`src/rtl/lsu_pkg.sv`:
```
// Shared types and helpers for the load/store unit: access sizes, FSM states,
// the default display window bit, and the lane-alignment rules.
package lsu_pkg;

    localparam int DISPLAY_WORD_BIT_DEFAULT = 10;

    typedef enum logic [1:0] {
        BYTE = 2'b00,
        HALF = 2'b01,
        WORD = 2'b10
    } size_e;

    typedef enum logic [2:0] {
        IDLE  = 3'd0,
        RD    = 3'd1,
        MERGE = 3'd2,
        WR    = 3'd3,
        LD    = 3'd4,
        ERR   = 3'd5
    } state_e;

    // The reserved size code 2'b11 behaves exactly like a word access.
    function automatic size_e decodeSize(input logic [1:0] code);
        case (code)
            2'b00:   decodeSize = BYTE;
            2'b01:   decodeSize = HALF;
            default: decodeSize = WORD;
        endcase
    endfunction

    function automatic logic [1:0] alignOffset(input size_e size, input logic [1:0] off);
        case (size)
            BYTE:    alignOffset = off;
            HALF:    alignOffset = {off[1], 1'b0};
            default: alignOffset = 2'b00;
        endcase
    endfunction

    function automatic logic isMisaligned(input size_e size, input logic [1:0] off);
        case (size)
            BYTE:    isMisaligned = 1'b0;
            HALF:    isMisaligned = off[0];
            default: isMisaligned = (off != 2'b00);
        endcase
    endfunction

endpackage

```
`src/rtl/lsu_align.sv`:
```
// Combinational lane logic: extracts and extends the loaded byte/halfword, and
// merges store data into a read word for read-modify-write.
module lsu_align
    import lsu_pkg::*;
(
    input  logic [31:0] i_memWord,
    input  logic [31:0] i_storeWord,
    input  logic [1:0]  i_offset,
    input  size_e       i_size,
    input  logic        i_signed,
    output logic [31:0] o_loadData,
    output logic [31:0] o_mergeWord
);

    logic [7:0]  w_byte;
    logic [15:0] w_half;

    // Little-endian lane select: byte lane n lives in bits [8n+7:8n].
    always_comb begin
        case (i_offset)
            2'd0:    w_byte = i_memWord[7:0];
            2'd1:    w_byte = i_memWord[15:8];
            2'd2:    w_byte = i_memWord[23:16];
            default: w_byte = i_memWord[31:24];
        endcase
        w_half = i_offset[1] ? i_memWord[31:16] : i_memWord[15:0];
        case (i_size)
            BYTE:    o_loadData = {{24{i_signed & w_byte[7]}}, w_byte};
            HALF:    o_loadData = {{16{i_signed & w_half[15]}}, w_half};
            default: o_loadData = i_memWord;
        endcase
    end

    always_comb begin
        o_mergeWord = i_memWord;
        case (i_size)
            BYTE: begin
                case (i_offset)
                    2'd0:    o_mergeWord[7:0]   = i_storeWord[7:0];
                    2'd1:    o_mergeWord[15:8]  = i_storeWord[7:0];
                    2'd2:    o_mergeWord[23:16] = i_storeWord[7:0];
                    default: o_mergeWord[31:24] = i_storeWord[7:0];
                endcase
            end
            HALF: begin
                if (i_offset[1]) begin
                    o_mergeWord[31:16] = i_storeWord[15:0];
                end else begin
                    o_mergeWord[15:0] = i_storeWord[15:0];
                end
            end
            default: o_mergeWord = i_storeWord;
        endcase
    end

endmodule

```
`src/rtl/lsu.sv`:
```
// Load/store unit FSM between the core and a word memory without byte enables.
// Optional feature: define LSU_MISALIGN_TRAP_EN to reject misaligned accesses.
module lsu
    import lsu_pkg::*;
#(
    parameter int DISPLAY_WORD_BIT = DISPLAY_WORD_BIT_DEFAULT
) (
    input  logic        clk,
    input  logic        rst_n,
    input  logic        req_valid_i,
    output logic        req_ready_o,
    input  logic        req_we_i,
    input  logic [1:0]  req_size_i,
    input  logic        req_signed_i,
    input  logic [31:0] req_addr_i,
    input  logic [31:0] req_wdata_i,
    output logic        rsp_valid_o,
    output logic [31:0] rsp_rdata_o,
    output logic        rsp_err_o,
    output logic [31:0] mem_addr_o,
    output logic        mem_we_o,
    output logic [31:0] mem_wdata_o,
    input  logic [31:0] mem_rdata_i
);

    state_e      r_state;
    state_e      w_nextState;
    size_e       w_reqSize;
    size_e       r_size;
    logic [1:0]  w_reqOff;
    logic [1:0]  r_off;
    logic        r_signed;
    logic        r_we;
    logic [31:0] w_wordAddr;
    logic [31:0] r_memAddr;
    logic [31:0] r_wrWord;
    logic [31:0] w_loadData;
    logic [31:0] w_mergeWord;
    logic [31:0] r_rspRdata;
    logic        r_rspValid;
    logic        w_accept;
    logic        w_display;
    logic        w_misalign;
    logic        w_directWrite;

    assign w_accept      = req_valid_i && (r_state == IDLE);
    assign w_reqSize     = decodeSize(req_size_i);
    assign w_reqOff      = alignOffset(w_reqSize, req_addr_i[1:0]);
    assign w_wordAddr    = {2'b00, req_addr_i[31:2]};
    assign w_display     = w_wordAddr[DISPLAY_WORD_BIT];
    assign w_directWrite = (w_reqSize == WORD) || w_display;

`ifdef LSU_MISALIGN_TRAP_EN
    assign w_misalign = isMisaligned(w_reqSize, req_addr_i[1:0]);
`else
    assign w_misalign = 1'b0;
`endif

    lsu_align u_align (
        .i_memWord   (mem_rdata_i),
        .i_storeWord (r_wrWord),
        .i_offset    (r_off),
        .i_size      (r_size),
        .i_signed    (r_signed),
        .o_loadData  (w_loadData),
        .o_mergeWord (w_mergeWord)
    );

    always_ff @(posedge clk or negedge rst_n) begin
        if (!rst_n) begin
            r_state <= IDLE;
        end else begin
            r_state <= w_nextState;
        end
    end

    always_comb begin
        w_nextState = r_state;
        case (r_state)
            IDLE: begin
                if (w_accept) begin
                    if (w_misalign) begin
                        w_nextState = ERR;
                    end else if (!req_we_i) begin
                        w_nextState = RD;
                    end else if (w_directWrite) begin
                        w_nextState = WR;
                    end else begin
                        w_nextState = RD;
                    end
                end
            end
            RD:      w_nextState = r_we ? MERGE : LD;
            MERGE:   w_nextState = WR;
            WR:      w_nextState = IDLE;
            LD:      w_nextState = IDLE;
            ERR:     w_nextState = IDLE;
            default: w_nextState = IDLE;
        endcase
    end

    // Write strobe and data come straight from state so reset kills them at once.
    always_comb begin
        req_ready_o = (r_state == IDLE);
        mem_we_o    = (r_state == WR);
        mem_wdata_o = (r_state == WR) ? r_wrWord : 32'h0;
    end

    always_ff @(posedge clk or negedge rst_n) begin
        if (!rst_n) begin
            r_size     <= BYTE;
            r_off      <= 2'b00;
            r_signed   <= 1'b0;
            r_we       <= 1'b0;
            r_memAddr  <= 32'h0;
            r_wrWord   <= 32'h0;
            r_rspValid <= 1'b0;
            r_rspRdata <= 32'h0;
        end else begin
            if (w_accept) begin
                r_size   <= w_reqSize;
                r_off    <= w_reqOff;
                r_signed <= req_signed_i;
                r_we     <= req_we_i;
                r_wrWord <= w_display ? {24'h0, req_wdata_i[7:0]} : req_wdata_i;
                if (!w_misalign) begin
                    r_memAddr <= w_wordAddr;
                end
            end else if (r_state == MERGE) begin
                r_wrWord <= w_mergeWord;
            end
            r_rspValid <= (r_state == WR) || (r_state == LD) || (r_state == ERR);
            r_rspRdata <= (r_state == LD) ? w_loadData : 32'h0;
        end
    end

`ifdef LSU_MISALIGN_TRAP_EN
    logic r_rspErr;

    always_ff @(posedge clk or negedge rst_n) begin
        if (!rst_n) begin
            r_rspErr <= 1'b0;
        end else begin
            r_rspErr <= (r_state == ERR);
        end
    end

    assign rsp_err_o = r_rspErr;
`else
    assign rsp_err_o = 1'b0;
`endif

    assign rsp_valid_o = r_rspValid;
    assign rsp_rdata_o = r_rspRdata;
    assign mem_addr_o  = r_memAddr;

endmodule

```
`config.mk`:
```
export PLATFORM = asap7
export DESIGN_NAME = lsu
export DESIGN_NICKNAME = d
export VERILOG_FILES = /design/src/rtl/lsu_pkg.sv /design/src/rtl/lsu_align.sv /design/src/rtl/lsu.sv
export SDC_FILE = /design/constraint.sdc
export NUM_CORES = 1
export LEC_CHECK = 0
export ABC_AREA = 1
export BUFFER_PORTS_ARGS = -buffer_cell BUFx2_ASAP7_75t_R
export CORE_MARGIN = 2
export CORE_UTILIZATION = 35
export CORNER = TC
export CTS_BUF_LIST = BUFx4_ASAP7_75t_R BUFx8_ASAP7_75t_R BUFx16f_ASAP7_75t_R
export CTS_CLUSTER_SIZE = 14
export DETAILED_ROUTE_END_ITERATION = 8
export SLEW_MARGIN = 0
export SYNTH_ARGS = -nofsm -noshare
export SYNTH_HDL_FRONTEND = slang
export SYNTH_SLANG_ARGS = --single-unit
```
`constraint.sdc`:
```
# times in ps, capacitances in fF
create_clock -name clk -period 400 [get_ports clk]
set_clock_uncertainty 5 [all_clocks]
set_input_delay 20 -clock clk [delete_from_list [all_inputs] [get_ports clk]]
set_output_delay 20 -clock clk [all_outputs]
set_load 2 [all_outputs]
```
-- After elaboration in Yosys (flattened, before gate mapping)
Cells that the tools add are included.
W data, S select, Z words.
- input bits: 103
- output and inout bits: 100
- bits in read-only memories: 0
- flip-flop bits (word level): 104
- logic and storage cells: 64
- memories: 0
- latch bits: 0
- memory bits (writable): 0
- equal/unequal tests: 14
- shift operators: 0
- divide/modulo/power cells: 0
- add/sub/neg operators: 0
- muxes and demuxes: 22
- bitwise logic cells: 2
- magnitude comparators: 0
- reductions and logical operators: 15
- multipliers: 0
- operator list (cell ; number):
    $mux W32 ; 5
    $pmux W32 S2 ; 2
    $mux W16 ; 3
    $mux W8 ; 4
    $pmux W8 S3 ; 1
    $pmux W3 S3 ; 1
    $eq A2 B1 Y1 const B ; 4
    $logic_not A2 Y1 ; 4
    $pmux W2 S2 ; 2
    $eq A3 B2 Y1 const B ; 2
    $eq A3 B3 Y1 const B ; 2
    $mux W3 ; 2
    $ne A3 B3 Y1 const B ; 2
    $eq A2 B2 Y1 const B ; 2
    $mux W2 ; 2
    $reduce_and A4 Y1 ; 1
    $eq A3 B1 Y1 const B ; 1
    $logic_not A3 Y1 ; 1
    $logic_or A1 B1 Y1 ; 3
    $reduce_and A3 Y1 ; 1
    $reduce_bool A3 Y1 ; 1
    $reduce_or A3 Y1 ; 1
    $and A1 B1 Y1 ; 2
    $ne A2 B1 Y1 const B ; 1
    other kinds (3) ; 3

-- Depth between registers and ports, before layout
- word-level depth: 8
- depth in mapped cells: 8
- gate-level depth less buffers: 7

-- Hierarchy
From an unflattened synthesis, not the netlist that was laid out.
- cell total of the unflattened synthesis: 927
- area, all modules: 112.076 µm²
- modules (own cells, without submodules) (module ; cells an instance ; times used ; area an instance (µm²)):
    lsu ; 588 ; 1 ; 79.490
    lsu_align ; 339 ; 1 ; 32.586

-- Worst setup path before layout
No wires, ideal clock.
- kind: reg-to-reg
- from: register r_state[2]
- to: register r_wrWord[16]
- slack: 110.0 ps
- data required time: 372.1 ps
- path buffers: 2
- arrival: 262.1 ps
- library setup time: 22.9 ps
- clock period less this slack: 290.0 ps
- cell stages (with the launch flop): 8
- path through: DFFASRHQNx1 NAND3x1 NOR2x2 INVx2 BUFx2 BUFx3 OAI21x1 AOI21x1
- word-level cells in the longest chain between the ends: 4
- ends and longest elaborated chain (what ; line ; RTL):
    start: declaration ; lsu.sv:26 ; state_e r_state;
    start signal: assignment ; lsu.sv:73 ; r_state <= w_nextState;
    $logic_not A3 Y1 ; lsu.sv:46 ; assign w_accept = req_valid_i && (r_state == IDLE);
    $logic_and A1 B1 Y1 ; lsu.sv:46 ;
    $reduce_bool A3 Y1 (no line) / $reduce_bool A2 Y1 (equally long branches) ; -- ;
    $reduce_and A2 Y1 (no line) ; -- ;
    end signal: assignment ; lsu.sv:125 ; r_wrWord <= w_display ? {24'h0, req_wdata_i[7:0]} : req_wdata_i;
    end signal: assignment ; lsu.sv:130 ; r_wrWord <= w_mergeWord;
    end: declaration ; lsu.sv:36 ; logic [31:0] r_wrWord;
Several ways; a longest one is shown, not always the timed one.
A chain may end at the register's enable or synchronous reset.

-- Final worst setup path
- from: register r_size[1]
- to: register r_rspRdata[6] (netlist: rsp_rdata_o[6])
- word-level cells in the longest chain between the ends: 3
- ends and longest elaborated chain (what ; line ; RTL):
    start: declaration ; lsu.sv:29 ; size_e r_size;
    start signal: assignment ; lsu.sv:121 ; r_size <= w_reqSize;
    $eq A2 B1 Y1 / $logic_not A2 Y1 (equally long branches) ; lsu_align.sv:27 ; case (i_size)
    $pmux W32 S2 * ; lsu_align.sv:27 ;
    $mux W32 * ; lsu.sv:133 ; r_rspRdata <= (r_state == LD) ? w_loadData : 32'h0;
    end signal: assignment ; lsu.sv:133 ;
    end: declaration ; lsu.sv:39 ; logic [31:0] r_rspRdata;
Every way passes the cells marked *; elsewhere a longest branch is shown, timed or not.

==> results.toml <==
[finish]
diodes = 0
final_nets = 1396
drive_above_1_share_pct = 44.4
area_growth_pct = 39.4
nFillCells = 1498
finish.utilization_pct = 50.0

[pwr]
power_frac_seq_pct = 30.6
comb_power_share_pct = 60.2
peakVddDrop_mv = 4.73
swShare_pct = 46.3
powerDensity_nw_per_um2 = 13100
p_leak_nw = 99.6
p_clk_share_pct = 9.2
switchingPower_mw = 0.836
intPower_mw = 0.970

[global_route]
grt_pass1_vias = 8138
m4_usage_pct = 4.19
grt.m3_usage_pct = 16.0
grt_usage_pct = 8.02
grt_max_degree = 75
grt-busiest-layer = "M2"
grt.overflow.total = 0
grt_util_m2_pct = 17.1
grt_pass1_wl_um = 4430

[route]
first_pass_iters = 3
drt-total-wl_um = 2900
drc = 0
antenna_left = 0
first_iter_violations = 203
wire_per_inst_um = 2.04
detail_route.vias_per_cell = 6.00
vias = 8521

[timing]
drv_slew = 0
post-route-min-period_ps = 350
timing.hold.ws_ps = -1.88
setup_tns_ps = 0
rsz0062_at_grt = "no"
hold_viol_final = 2
setup_violations = 0
worstMarginPinSlew_ps = 170
relSlewSlack_pct = 46.7
timing.fmax_ghz = 2.86
finalCritPeriodShare_pct = 87.5

[logic_synthesis]
synth_compound_area_share_pct = 22.9
ys.warnings.count = 1
synth-adder-area-share_pct = 0
synth_top_area_share_pct = 40.0
avgSynthCellArea_um2 = 0.126
synth_comb_area_leader = "simple AND/OR/NAND/NOR gates"
yosys-top-cells-area = "DFFASRHQNx1 (40%), NOR2x1 (10%), AOI21x1 (8.2%), AND2x2 (7.4%), NAND2x1 (6.6%)"
synth-xor-area-share_pct = 0
yosysUniqueCellTypes = 27
synth_top_area_cell = "DFFASRHQNx1"
yosys.area_share.simple_pct = 27.8
ys_ff_latch = 104
synthesis.area_um2 = 98.7
seq_area_frac_synth_pct = 40.0
syn_inst = 785

[setup_path]
path_cells = "INVx3 > BUFx3 > NOR2x1 > NAND2x1 > INVx1 > AOI22x1 > BUFx2 > AOI21x1 > BUFx2"
r2r_end = "rsp_rdata_o[6]"
slowest_delay_ps = 98
arrival_ps = 397
start_kind = "register"
r2r_start = "r_size[1]"
critPathMaxFanout = 18
crit_path_frequent_cell = "BUFx2"
worst-path-buf-inv = 5
cp_data_required_time_ps = 447
cpMaxStageDelayCell = "DFFASRHQNx1"
rrSetupSlack_ps = 50
crit_family = "buffers and inverters"
crit_path_end_kind = "register"
r2r_cells = 9
path_class = "register to register"

[clock_tree]
cts_hold_buf = 218
numCtsBuffers = 9
cts-root-buf = "BUFx4"
cts_post_setup_buffers_inserted = 0
clkSlewWorstSetupHoldPaths_ps = 31
cts_buffer_depth = 2
cts_sinks = 104
ctsHtreeMaxLevel = 3
cts_tree = "built"
ctsResizeCount = 0
insertion_delay_ps = 67

[placed_design]
portBuffers = 199
gp_congestion = 0.574
dp_hpwl_um = 2220

[floorplan]
num_io_pins = 203
start_util_pct = 35.9
coreArea_um2 = 275
die-area_um2 = 432
row_count = 61
die_w_um = 20.8
die_y_um = 20.8

[flow_run]
cap_violations = 0

[outcome]
violations = "negative hold slack"
outcome = "finished, violations left"

[hold_path]
hold_class = "input pin to asynchronous set/reset pin"
==> power by group through the flow <==
stage / clock network [mW] / registers (mW) / logic, mW
floorplan: 0 / 0.537 / 0.803
global placement: 0 / 0.561 / 0.979
detailed placement: 0 / 0.561 / 0.988
CTS: 0.168 / 0.553 / 1.09
global route: 0.177 / 0.561 / 1.15
finish: 0.167 / 0.553 / 1.09
==> flip-flops by register name, summed over array words and instances (netlist names) <==
signal	flops
r_wrWord	32
rsp_valid_o	1
r_off	2
mem_addr_o	30
r_we	1
rsp_rdata_o	32
r_state	3
r_size	2
r_signed	1
==> per-layer routing <==
metal  part of all wire (%)  wire [um]
M7                        0          0
M5                      3.8        109
M3                       47       1360
M6                        0          0
M2                       37       1070
M4                       12        362
==> how the worst max path moves through the flow <==
| stage | start | to | slack [ps] | cells past startpoint |
|---|---|---|---|---|
| floorplan | r_state[2] | r_wrWord[16] | 110 | 7 |
| global placement | r_size[1] | r_wrWord[0] | 80 | 7 |
| detailed placement | r_size[1] | r_wrWord[1] | 77 | 7 |
| CTS | r_size[1] | rsp_rdata_o[2] | 49 | 9 |
| global route | r_size[1] | rsp_rdata_o[2] | 37 | 9 |
| finish | r_size[1] | rsp_rdata_o[6] | 50 | 9 |
==> cell usage after synthesis (all sizes together) <==
| cell | n |
|---|---|
| AND2 | 85 |
| AND3 | 20 |
| AND4 | 2 |
| AO21 | 44 |
| AO22 | 2 |
| AOI21 | 69 |
| AOI211 | 8 |
| AOI22 | 7 |
| BUF | 49 |
| DFFASRHQN | 104 |
| INV | 121 |
| NAND2 | 76 |
| NAND3 | 2 |
| NOR2 | 116 |
| OA21 | 22 |
| OA22 | 7 |
| OAI21 | 41 |
| OR3 | 8 |
| TIEHI | 1 |
| TIELO | 1 |
==> metrics by stage <==
step	cells	total power, mW	worst slack (ps)	instance area [um^2]	hold slack, ps
after floorplan	890	1.34	110	103	-6.16
after global placement	1183	1.54	80.2	120	31.1
after detailed placement	1183	1.55	77.3	120	30.0
after CTS	1417	1.81	49.3	137	0.312
after global routing	1420	1.89	37.0	138	0.110
final	1420	1.81	50.1	138	-1.88
==> worst min-delay path: cells and delay by family <==
kind	cells	cell delay [ps]
buffers and inverters	4	87
==> logic make-up (layout without fill, tap and decap cells) <==
logic type,count (synthesis),after routing
and+or+nand+nor,309,309
AOI/OAI and AO/OA,200,200
other,2,107
DFF,104,104
buffers and inverters,170,578
==> cells in the final DEF (no fill, tap or decap), types with 41 or more instances in the layout <==
cell type / n
BUFx2: 419
INVx1: 118
NOR2x1: 115
DFFASRHQNx1: 104
TIEHIx1: 104
AND2x2: 84
NAND2x1: 75
AOI21x1: 69
AO21x1: 44
OAI21x1: 41
==> layout make-up <==
type                       instances  area [um^2]  area share (%)
timing repair buffer             441         32.7            23.8
inverter                         121         5.35            3.89
clock buffer                      10         1.09           0.795
clock inverter                     6        0.714           0.519
sequential                       104         39.4            28.7
tap                              122         3.56            2.59
multi-input combinational        509         50.0            36.4
tie                              107         4.68            3.40
No activity file was read; power rests on OpenSTA's default activity.
